<file path="config.mk">
export PLATFORM = ihp-sg13g2
export DESIGN_NAME = dispatch_stage
export DESIGN_NICKNAME = d
export VERILOG_FILES = /design/src/rtl/dispatch_stage.sv
export SDC_FILE = /design/constraint.sdc
export NUM_CORES = 1
export LEC_CHECK = 0
export ABC_CLOCK_PERIOD_IN_PS = 1540
export BUFFER_PORTS_ARGS = -buffer_cell sg13g2_buf_2
export CAP_MARGIN = 25
export CELL_PAD_IN_SITES_DETAIL_PLACEMENT = 1
export CELL_PAD_IN_SITES_GLOBAL_PLACEMENT = 2
export CORE_UTILIZATION = 42
export CTS_BUF_LIST = sg13g2_buf_4
export DETAILED_ROUTE_END_ITERATION = 7
export PLACE_DENSITY_LB_ADDON = 0.05
export SLEW_MARGIN = 20
export SYNTH_ARGS = -nofsm -noshare
export SYNTH_HDL_FRONTEND = slang
export SYNTH_SLANG_ARGS = --single-unit
</file>
<file path="constraint.sdc">
create_clock -name clk -period 1.54 [get_ports clk]
set_input_delay 0.154 -clock clk [delete_from_list [all_inputs] [get_ports clk]]
set_output_delay 0.154 -clock clk [all_outputs]
set_load 0.1 [all_outputs]
</file>
<file path="src/rtl/dispatch_stage.sv">
// In-order dispatch FIFO with register scoreboard and same-cycle wakeup bypass.
// Optional stall counter enabled by defining DISPATCH_STALL_COUNT_EN.
module dispatch_stage #(
    parameter int DEPTH    = 4,
    parameter int NUM_REGS = 32
) (
    input  logic                       clk,
    input  logic                       reset,
    input  logic                       in_valid,
    output logic                       in_ready,
    input  logic [6:0]                 in_opcode,
    input  logic [4:0]                 in_src1_addr,
    input  logic [4:0]                 in_src2_addr,
    input  logic [4:0]                 in_dest_addr,
    input  logic                       iq_full,
    output logic                       valid,
    output logic [6:0]                 opcode,
    output logic [4:0]                 src1_addr,
    output logic [4:0]                 src2_addr,
    output logic [4:0]                 dest_addr,
    output logic                       src1_ready,
    output logic                       src2_ready,
    input  logic                       wakeup_valid,
    input  logic [4:0]                 wakeup_dest,
    input  logic                       flush,
    output logic [$clog2(DEPTH):0]     occupancy,
    output logic [31:0]                stall_count
);

    localparam int AW = $clog2(DEPTH);
    localparam int PW = AW + 1;

    // Entry layout: {opcode[6:0], src1[4:0], src2[4:0], dest[4:0]}
    logic [21:0]         entry_mem_r [DEPTH];
    logic [PW-1:0]       wr_ptr_r;
    logic [PW-1:0]       rd_ptr_r;
    logic [NUM_REGS-1:0] busy_r;
    logic [NUM_REGS-1:0] busy_nxt_s;
    logic                empty_s;
    logic                full_s;
    logic                push_s;
    logic                pop_s;
    logic [21:0]         head_s;

    assign empty_s   = (wr_ptr_r == rd_ptr_r);
    assign full_s    = (wr_ptr_r[AW-1:0] == rd_ptr_r[AW-1:0]) && (wr_ptr_r[AW] != rd_ptr_r[AW]);
    assign in_ready  = !full_s && !flush;
    assign valid     = !empty_s && !flush;
    assign push_s    = in_valid && in_ready;
    assign pop_s     = valid && !iq_full;
    assign occupancy = wr_ptr_r - rd_ptr_r;

    assign head_s    = entry_mem_r[rd_ptr_r[AW-1:0]];
    assign opcode    = head_s[21:15];
    assign src1_addr = head_s[14:10];
    assign src2_addr = head_s[9:5];
    assign dest_addr = head_s[4:0];

    // Busy is read before this cycle's set, so the head never waits on its own dest.
    assign src1_ready = (src1_addr == 5'd0) || !busy_r[src1_addr] ||
                        (wakeup_valid && (wakeup_dest == src1_addr));
    assign src2_ready = (src2_addr == 5'd0) || !busy_r[src2_addr] ||
                        (wakeup_valid && (wakeup_dest == src2_addr));

    // Scoreboard next state: a set from a dispatching producer overrides a same-register wakeup.
    always_comb begin
        busy_nxt_s = busy_r;
        if (flush) begin
            busy_nxt_s = {NUM_REGS{1'b0}};
        end else begin
            if (wakeup_valid) begin
                busy_nxt_s[wakeup_dest] = 1'b0;
            end else begin
                busy_nxt_s = busy_nxt_s;
            end
            if (pop_s && (dest_addr != 5'd0)) begin
                busy_nxt_s[dest_addr] = 1'b1;
            end else begin
                busy_nxt_s = busy_nxt_s;
            end
        end
        busy_nxt_s[0] = 1'b0;
    end

    // Scoreboard register.
    always_ff @(posedge clk) begin
        if (reset) begin
            busy_r <= {NUM_REGS{1'b0}};
        end else begin
            busy_r <= busy_nxt_s;
        end
    end

    // FIFO pointers; flush discards every entry.
    always_ff @(posedge clk) begin
        if (reset || flush) begin
            wr_ptr_r <= {PW{1'b0}};
            rd_ptr_r <= {PW{1'b0}};
        end else begin
            if (push_s) begin
                wr_ptr_r <= wr_ptr_r + {{AW{1'b0}}, 1'b1};
            end
            if (pop_s) begin
                rd_ptr_r <= rd_ptr_r + {{AW{1'b0}}, 1'b1};
            end
        end
    end

    // Entry storage; cleared on reset so the head slot presents register 0.
    always_ff @(posedge clk) begin
        if (reset) begin
            for (int i = 0; i < DEPTH; i++) begin
                entry_mem_r[i] <= 22'd0;
            end
        end else if (push_s) begin
            entry_mem_r[wr_ptr_r[AW-1:0]] <= {in_opcode, in_src1_addr, in_src2_addr, in_dest_addr};
        end
    end

`ifdef DISPATCH_STALL_COUNT_EN
    logic [31:0] stall_cnt_r;

    // Saturating count of cycles where the head is blocked by the issue queue.
    always_ff @(posedge clk) begin
        if (reset) begin
            stall_cnt_r <= 32'd0;
        end else if (valid && iq_full && (stall_cnt_r != 32'hFFFF_FFFF)) begin
            stall_cnt_r <= stall_cnt_r + 32'd1;
        end
    end

    assign stall_count = stall_cnt_r;
`else
    assign stall_count = 32'd0;
`endif

endmodule

</file>
==> results of run 1 <==
==> cell type report <==
type	instances	share of cell area (%)
Sequential cell	127	36.8
Multi-Input combinational cell	466	36.0
Timing Repair Buffer	197	15.9
Tie cell	159	6.82
Clock buffer	49	4.20
Inverter	6	0.204
Clock inverter	2	0.0643
==> registers in the layout, indices dropped and copies added (netlist names), named ones only <==
name / flops
busy_r: 31
rd_ptr_r: 3
wr_ptr_r: 3
entry_mem_r: 88
==> cell usage after synthesis, types with 2 or more instances <==
library cell / n / share of area [%]
buf_1: 67 / 3.7
buf_16: 2 / 0.69
nor2_1: 15 / 0.82
a21oi_2: 2 / 0.22
a221oi_1: 4 / 0.44
nor4_2: 3 / 0.49
a21oi_1: 55 / 3.8
and2_1: 6 / 0.41
nand3_1: 63 / 4.3
buf_8: 6 / 1.1
o21ai_1: 55 / 3.8
buf_2: 22 / 1.5
mux4_1: 28 / 8.1
nor3_1: 3 / 0.21
inv_1: 5 / 0.21
a22oi_1: 6 / 0.49
mux2_1: 84 / 12
nor2b_1: 80 / 5.5
xor2_1: 11 / 1.2
nor4_1: 3 / 0.25
nand4_1: 4 / 0.33
nand2b_1: 13 / 0.89
xnor2_1: 10 / 1.1
dfrbpq_1: 127 / 47
nand3b_1: 7 / 0.67
nand2_1: 9 / 0.49
==> report_power, final <==
part	switching [µW]	internal (µW)
clock network	903	1160
registers	12.8	4510
logic	573	345
total	1490	6010
==> metrics by stage <==
step	cells	setup TNS (ns)	util, %	hold WS, ns	instance area, µm²
4_1_cts	999	-1.81	54.3	0.00265	16700
5_1_grt	1006	-1.39	55.1	0.0563	16900
3_5_place_dp	918	0	50.2	0.301	15400
3_3_place_gp	918	0	50.2	0.298	15400
6_report	1006	-0.801	55.1	0.0574	16900
2_1_floorplan	856	-38.06	-	0.268	14500
==> worst reg2reg max path, delay by kind of cell, from the launching register on <==
family | cells | stage delay [ns]
AOI/OAI and AO/OA | 1 | 0.10
buffers and inverters | 3 | 0.42
muxes | 1 | 0.30
DFF | 1 | 0.21
and+or+nand+nor | 2 | 0.32
==> per-layer routing <==
| layer | vias up | wire [µm] |
|---|---|---|
| Metal3 | 79 | 12600 |
| Metal2 | 2746 | 17400 |
| Metal5 | - | 0 |
| Metal4 | 0 | 732 |
| Metal1 | 3035 | - |
==> worst max path at each step <==
stage            endpoint  slack (ns)
2_1_floorplan  src1_ready       -0.67
3_3_place_gp   src2_ready        0.05
3_5_place_dp   src2_ready       0.002
4_1_cts        src1_ready       -0.38
5_1_grt        src2_ready       -0.48
6_report       src2_ready       -0.38
==> cell families (layout without fill, tap and decap cells) <==
kind of cell	Yosys count	count (layout)	synth area share, %
AO/OA/AOI/OAI	123	123	8.80
XOR/XNOR	21	21	2.31
buffers and inverters	104	254	7.32
flip-flops	127	127	47.1
multiplexers	112	112	19.6
other	2	159	0.110
AND/OR/NAND/NOR	210	210	14.8
==> repair_timing <==
item,4_1_cts,5_1_grt
gates resized for setup,16,32
endpoints found under the setup margin,17,54
setup buffers,8,6
pin swaps,3,7
hold endpoints to repair,83,4
hold buffers,22,1
==> impl_metrics.tcl, run 1 <==
set metrics [dict create \
    io_pins 94 \
    reg2reg_slack_ns 0.08 \
    final_common_cell "tiehi" \
    total_power_uw 7500 \
    ir_drop_mv 5.11 \
    synthDistinctLibCells 35 \
    start_util_pct 43.0 \
    crit_path_end_kind "output pin" \
    ctsRootBufferMaster "buf_4" \
    grt_pass1_vias 6501 \
    seqCellArea_um2 6220 \
    use_metal4_pct 0.598 \
    fmax_mhz 520 \
    metal2_usage_pct 23.7 \
    min_from "iq_full" \
    syn_area_per_cell_um2 18.9 \
    cts_buffer_depth 3 \
    final_cell_mix "tiehi, dfrbpq_1, mux2_1, nor2b_1, buf_4" \
    grt_max_degree 17 \
    syn_inst 699 \
    path_class "flip-flop to output pin" \
    final_hold_viol_count 0 \
    violations "max-fanout violations, negative setup slack" \
    port_buffers 61 \
    cts_tree "built" \
    coreArea_um2 30700 \
    dp_slack_ns 0.00182 \
    r2r_end "busy_r[24]$_SDFF_PP0_" \
    drt-vias-per-instance 5.83 \
    dr.pass1.iters 4 \
    final-setup-viol-count 4 \
    rsz0062_at_grt "true" \
    antenna_cells 0 \
    maxSlewViolCount 0 \
    htreeDepth 5 \
    die_w_um 212 \
    min_to "rd_ptr_r[2]$_SDFFE_PP0P_" \
    tap_cells 0 \
    gp_congestion 0.510 \
    dp_hpwl_mm 23.8 \
    grt_use_metal3_pct 13.6 \
    multi_input_area_um2 6090 \
    dr_total_vias 5860 \
    ant_nets 0 \
    die_h_um 212 \
    busiest_layer "Metal2" \
    path_depth 9 \
    finalCritPeriodShare_pct 125 \
    fanout_violations 1 \
    clk_pin_slew_ns 0.04 \
    areaGrowthSynthToFinish_pct 28.1 \
    wl_per_cell_um 30.5 \
    fin_skew_ns 0.0135 \
    outcome "finished with violations" \
    path_buf_inv 4 \
    nFillCells 1979 \
    cp_cell_sequence "buf_8 > mux4_1 > buf_8 > mux4_1 > nand2b_1 > a22oi_1 > nand4_1 > buf_2 > buf_16" \
    drive_above_1_share_pct 18.3 \
    pwr_density_cell_nw_per_um2 443 \
    hold_depth 4 \
    fin_nets 1039 \
    tightest_slew_ns 0.283 \
    hp-class "input pin to flip-flop" \
    max_slew_margin_pct 88.7 \
    routed_wl_mm 30.7 \
    drv_cap 0 \
    grt_pass1_wl_mm 47.1 \
    worst_slack_ns -0.383 \
    cp.arrival_ns 1.77 \
    cp_top_family "multiplexers" \
    grt_usage_pct 9.18 \
    numCtsBuffers 49 \
    clk_latency_ns 0.40 \
    ys_seq_elements 127 \
    num_rows 46 \
    drc_errors 0 \
    antenna_found_initial 1 \
    cp_max_fo 7 \
    yosysWarnings 1 \
    grt.overflow.total 0 \
    synthesis.area_um2 13200 \
    min_period_ns 1.92 \
    r2r.worst_path.cells 7 \
    die-area_um2 45100 \
    worstSetupStartpointType "flip-flop" \
    cp.required_ns 1.39 \
    drt_iter0_drc 255 \
    p_leak_uw 0.876 \
    max_stage_delay_ns 0.24 \
    yosysSeqAreaShare_pct 47.1 \
    synth_ff_type "dfrbpq_1" \
    crit_path_top_delay_cell "mux4_1" \
    cts_sinks 127 \
]
No activity file was read; power rests on OpenSTA's default activity.
==> run 2, diff against run 1 <==
--- a/config.mk
+++ b/config.mk
@@ -14,6 +14,7 @@
 export CTS_BUF_LIST = sg13g2_buf_4
 export DETAILED_ROUTE_END_ITERATION = 7
 export PLACE_DENSITY_LB_ADDON = 0.05
+export RECOVER_POWER = 25
 export SLEW_MARGIN = 20
 export SYNTH_ARGS = -nofsm -noshare
 export SYNTH_HDL_FRONTEND = slang
==> run 2 against run 1 <==
  * The run still ends with max-fanout violations, negative setup slack unresolved
  * Clock skew grew 0.0045 ns
  * Count of clock-buffer cells in the layout is the same
  * Cell area shrank 0.26%
  * Critical endpoint unchanged
==> impl_metrics.tcl, run 2 (synthesis gave the netlist of run 1 again) <==
set metrics [dict create \
    cts_tree "built" \
    gp_congestion 0.510 \
    crit_path_top_delay_cell "mux4_1" \
    clk_latency_ns 0.40 \
    drive_above_1_share_pct 17.8 \
    dp_hpwl_mm 23.8 \
    p_int_uw 6010 \
    fanout_violations 1 \
    fmax_mhz 520 \
    ir_drop_mv 5.11 \
    final_common_cell "tiehi" \
    coreArea_um2 30700 \
    htreeDepth 5 \
    areaGrowthSynthToFinish_pct 27.7 \
    drt-vias-per-instance 5.79 \
    io_pins 94 \
    max_slew_margin_pct 85.5 \
    final_cell_mix "tiehi, dfrbpq_1, mux2_1, nor2b_1, buf_4" \
    die_w_um 212 \
    reg2reg_slack_ns -0.04 \
    drt_iter0_drc 250 \
    max_stage_delay_ns 0.24 \
    tightest_slew_ns 0.363 \
    fin_nets 1039 \
    cts_sinks 127 \
    start_util_pct 43.0 \
    path_class "flip-flop to output pin" \
    wl_metal3_mm 12.6 \
    power_switching_uw 1490 \
    die_h_um 212 \
    nFillCells 1981 \
    grt.overflow.total 0 \
    drv_cap 0 \
    clk_pin_slew_ns 0.04 \
    switching_share_pct 19.8 \
    worst_slack_ns -0.383 \
    reg.largest.list "entry_mem_r (88), busy_r (31)" \
    cp_max_fo 7 \
    instances_no_fill 1006 \
    p_comb_share_pct 12.2 \
    final-setup-viol-count 34 \
    min_period_ns 1.92 \
    ant_nets 0 \
    grt_pass1_wl_mm 47.1 \
    crit_path_end_kind "output pin" \
    num_rows 46 \
    final_hold_viol_count 0 \
    antenna_found_initial 1 \
    maxSlewViolCount 0 \
    wl_per_cell_um 30.6 \
    fin_hold_ws_ns 0.0690 \
    cp_cell_sequence "buf_8 > mux4_1 > buf_8 > mux4_1 > nand2b_1 > a22oi_1 > nand4_1 > buf_2 > buf_16" \
    metal4_length_um 670 \
    violations "max-fanout violations, negative setup slack" \
    dp_slack_ns 0.00182 \
    cts_buffer_depth 3 \
    drc_errors 0 \
    antenna_cells 0 \
    fin_skew_ns 0.0180 \
    grt_usage_pct 9.18 \
    pwr_density_cell_nw_per_um2 444 \
    die-area_um2 45100 \
    worstSetupStartpointType "flip-flop" \
    numCtsBuffers 49 \
    tap_cells 0 \
    port_buffers 61 \
    dr.pass1.iters 4 \
    dr_total_vias 5829 \
    grt_max_degree 17 \
    pwr-share-seq_pct 60.2 \
    finalCritPeriodShare_pct 125 \
    routed_wl_mm 30.7 \
    cp.required_ns 1.39 \
    p_leak_uw 0.878 \
    grt_pass1_vias 6501 \
    largest_register_ffs 88 \
    ctsRootBufferMaster "buf_4" \
    outcome "finished with violations" \
    hp-class "input pin to flip-flop" \
    rsz0062_at_grt "true" \
    cp.arrival_ns 1.77 \
    wl_metal2_mm 17.5 \
    regMostFlops "entry_mem_r" \
    power_frac_clock_pct 27.5 \
    place_inst 918 \
]
[run 2: worst max-delay path, delay by kind of cell (launching register included)]
family                 cells  cell delay [ns]
buffers and inverters      4             0.41
and+or+nand+nor            2             0.22
muxes                      2             0.43
DFF                        1             0.21
AOI/OAI and AO/OA          1             0.09
[run 2: cell type report]
class	count	area [µm²]	share of cell area, %
clock buffer	49	711	4.21
clock inverter	2	10.9	0.0645
inverter	6	34.5	0.204
multi-input combinational	466	6050	35.8
sequential	127	6220	36.9
tie	159	1150	6.84
timing repair buffer	197	2700	16.0
[run 2: routing by layer]
layer / up-vias / GRT usage (%) / part of all wire, %
Metal2: 2714 / 23.7 / 57
Metal1: 3033 / - / -
Metal3: 80 / 13.6 / 41
Metal4: 2 / 0.598 / 2.2
Metal5: - / 0 / 0.0065
[run 2: final timing paths]
| check | startpoint | end | cells after the start |
|---|---|---|---|
| min reg2reg | entry_mem_r[3][13]$_DFFE_PP_ | entry_mem_r[3][13]$_DFFE_PP_ | 2 |
| max | flip-flop | src2_ready | 9 |
| min | iq_full | rd_ptr_r[0]$_SDFFE_PP0P_ | 4 |
| max reg2reg | rd_ptr_r[0]$_SDFFE_PP0P_ | entry_mem_r[2][3]$_SDFFCE_PN0P_ | 6 |
[run 2: power groups by stage]
stage          logic [µW]  clock network [µW]  registers [µW]
2_1_floorplan         604                   0            4560
3_3_place_gp          819                   0            4570
3_5_place_dp          827                   0            4570
4_1_cts               883                2090            4520
5_1_grt               967                2250            4520
6_report              916                2070            4520
[run 2: per-stage QoR]
stage / setup TNS, ns / instance area, µm² / util, % / power [µW]
finish: -1.62 / 16900 / 55.0 / 7500
global route: -7.60 / 16900 / 55.0 / 7740
CTS: -1.81 / 16700 / 54.3 / 7490
detailed placement: 0 / 15400 / 50.2 / 5390
global placement: 0 / 15400 / 50.2 / 5380
floorplan: -38.06 / 14500 / - / 5170
[run 2: timing repair]
action	in CTS	in global routing
pin swaps	3	7
gates resized for setup	16	32
gates cloned	0	0
setup buffers	8	6
endpoints found under the hold margin	83	4
setup endpoints to repair	17	54
hold buffers	22	1
==> run 3, diff against run 2 <==
--- a/config.mk
+++ b/config.mk
@@ -5,12 +5,12 @@
 export SDC_FILE = /design/constraint.sdc
 export NUM_CORES = 1
 export LEC_CHECK = 0
-export ABC_CLOCK_PERIOD_IN_PS = 1540
+export ABC_CLOCK_PERIOD_IN_PS = 1600
 export BUFFER_PORTS_ARGS = -buffer_cell sg13g2_buf_2
 export CAP_MARGIN = 25
-export CELL_PAD_IN_SITES_DETAIL_PLACEMENT = 1
-export CELL_PAD_IN_SITES_GLOBAL_PLACEMENT = 2
-export CORE_UTILIZATION = 42
+export CELL_PAD_IN_SITES_DETAIL_PLACEMENT = 0
+export CELL_PAD_IN_SITES_GLOBAL_PLACEMENT = 1
+export CORE_UTILIZATION = 44
 export CTS_BUF_LIST = sg13g2_buf_4
 export DETAILED_ROUTE_END_ITERATION = 7
 export PLACE_DENSITY_LB_ADDON = 0.05
==> constraint.sdc (replaced) <==
create_clock -name clk -period 1.6 [get_ports clk]
set_input_delay 0.16 -clock clk [delete_from_list [all_inputs] [get_ports clk]]
set_output_delay 0.16 -clock clk [all_outputs]
set_load 0.1 [all_outputs]
==> run 3 against run 2 <==
  * The run still ends with max-fanout violations, negative setup slack unresolved
  * Count of clock-buffer cells in the layout stayed put
  * Via count is 1.1% higher
  * Sequential share of layout area is 0.44 points higher
  * Combinational power is 6.4% lower
  * Die area is 3.8% lower
  * Clock power is 4% lower
  * Cell area is 1.2% lower
  * Final cell count hardly changed
  * Clock skew is 0.0065 ns lower
  * Setup slack better by 0.012 ns
==> impl_metrics.tcl, run 3 (synthesis gave the netlist of run 1 again) <==
set metrics [dict create \
    hp-class "input pin to flip-flop" \
    instances_no_fill 1005 \
    rsz0062_at_grt "true" \
    final_common_cell "tiehi" \
    cts_sinks 127 \
    seqCellArea_um2 6220 \
    cts_tree "built" \
    wl_metal2_mm 14.9 \
    min_from "flush" \
    coreArea_um2 29400 \
    regMostFlops "entry_mem_r" \
    crit_path_end_kind "output pin" \
    grt_max_degree 17 \
    p_int_uw 5770 \
    routed_wl_mm 28.3 \
    reg2reg_slack_ns -0.09 \
    antenna_found_initial 0 \
    dr_total_vias 5895 \
    io_pins 94 \
    ant_nets 0 \
    fin_skew_ns 0.0115 \
    pwr_density_cell_nw_per_um2 431 \
    reg2reg_from "wr_ptr_r[1]$_SDFFE_PP0P_" \
    reg.largest.list "entry_mem_r (88), busy_r (31)" \
    finalCritPeriodShare_pct 123 \
    drive_above_1_share_pct 16.5 \
    num_rows 45 \
    largest_register_ffs 88 \
    p_comb_share_pct 11.9 \
    clk_latency_ns 0.39 \
    ir_drop_mv 7.10 \
    tap_cells 0 \
    switching_share_pct 19.7 \
    cp_max_fo 8 \
    nFillCells 1567 \
    cts_buffer_depth 3 \
    clk_pin_slew_ns 0.04 \
    place_inst 912 \
    r2r_end "entry_mem_r[1][2]$_SDFFCE_PN0P_" \
    final-setup-viol-count 19 \
    port_buffers 61 \
    drv_cap 0 \
    drc_errors 0 \
    drt_iter0_drc 283 \
    multi_input_area_um2 6020 \
    start_util_pct 45.0 \
    setup-tns-final_ns -1.90 \
    r2r.worst_path.cells 8 \
    numCtsBuffers 49 \
    die-area_um2 43400 \
    areaGrowthSynthToFinish_pct 26.2 \
    hold_depth 4 \
    gp_congestion 0.511 \
    worstSetupStartpointType "flip-flop" \
    die_w_um 208 \
    die_h_um 208 \
    p_leak_uw 0.898 \
    cp.arrival_ns 1.81 \
    final_hold_viol_count 0 \
    grt_pass1_vias 6090 \
    wl_metal3_mm 12.3 \
    grt_pass1_wl_mm 42.8 \
    final_cell_mix "tiehi, dfrbpq_1, mux2_1, nor2b_1, buf_1" \
    post_dp_cell_area_um2 15300 \
    tightest_slew_ns 0.417 \
    postLayoutCoreUtil_pct 56.7 \
    min_period_ns 1.97 \
    ctsRootBufferMaster "buf_4" \
    drt-vias-per-instance 5.87 \
    violations "max-fanout violations, negative setup slack" \
    fin_area_um2 16700 \
    antenna_cells 0 \
    fin_nets 1038 \
    cp.required_ns 1.44 \
    wl_per_cell_um 28.2 \
    metal4_length_mm 1.07 \
    outcome "finished with violations" \
    dp_hpwl_mm 21.7 \
    power_frac_clock_pct 27.6 \
    dr.pass1.iters 4 \
    pwr-share-seq_pct 60.5 \
    power_switching_uw 1420 \
    path_class "flip-flop to output pin" \
    htreeDepth 5 \
    grt.overflow.total 0 \
    min_to "wr_ptr_r[0]$_SDFFE_PP0P_" \
    maxSlewViolCount 0 \
    fmax_mhz 507 \
    fanout_violations 1 \
    grt_usage_pct 8.68 \
    worst_slack_ns -0.371 \
    max_slew_margin_pct 83.4 \
]
run 3: changes by cell type in the layout (fill, tap and decap cells not counted), moves of 2 or more:
cell	delta
buf_1	+9
buf_8	-9
buf_2	+2
buf_4	-2
run 3: per-layer routing:
metal	track usage, %	share of wire [%]	up-vias
Metal5	0	0.085	-
Metal1	-	-	3027
Metal4	0.482	3.8	5
Metal2	21.5	53	2709
Metal3	13.6	44	154
run 3: area by class of cell:
cell class / count / share of cell area, %
Tie cell: 159 / 6.92
Clock inverter: 2 / 0.0653
Timing Repair Buffer: 196 / 15.1
Sequential cell: 127 / 37.3
Inverter: 6 / 0.207
Multi-Input combinational cell: 466 / 36.1
Clock buffer: 49 / 4.26
run 3: critical path: stages, from the launching register on:
cell and delay, ns:
dfrbpq_2 0.20, buf_8 0.10, mux4_1 0.24, buf_8 0.10
buf_4 0.09, mux2_1 0.14, a221oi_1 0.08, nand2_1 0.06
nand4_1 0.24, buf_16 0.16
run 3: stage by stage:
stage / hold WS, ns / setup WS (ns) / total power (µW)
final: 0.0291 / -0.371 / 7190
after global routing: 0.0247 / -0.547 / 7430
after CTS: 0.0150 / -0.409 / 7200
after detailed placement: 0.302 / -0.0151 / 5180
after global placement: 0.296 / -0.0254 / 5170
after floorplan: 0.274 / -0.619 / 4970
run 3: timing repair:
item / CTS / global route
endpoints found under the setup margin: 15 / 45
resized for setup: 14 / 12
endpoints found under the hold margin: 86 / 0
hold buffers: 22 / 0
setup buffers: 9 / 11
pin swaps: 8 / 7
run 3: power by group through the flow:
stage	clock network, µW	logic (µW)	registers (µW)
CTS	2020	833	4350
global placement	0	777	4390
floorplan	0	581	4390
finish	1980	857	4350
global route	2170	905	4350
detailed placement	0	782	4400
run 3: worst max path at each step:
stage	end
floorplan	src1_ready
global placement	src1_ready
detailed placement	src1_ready
CTS	src1_ready
global route	src1_ready
finish	src1_ready
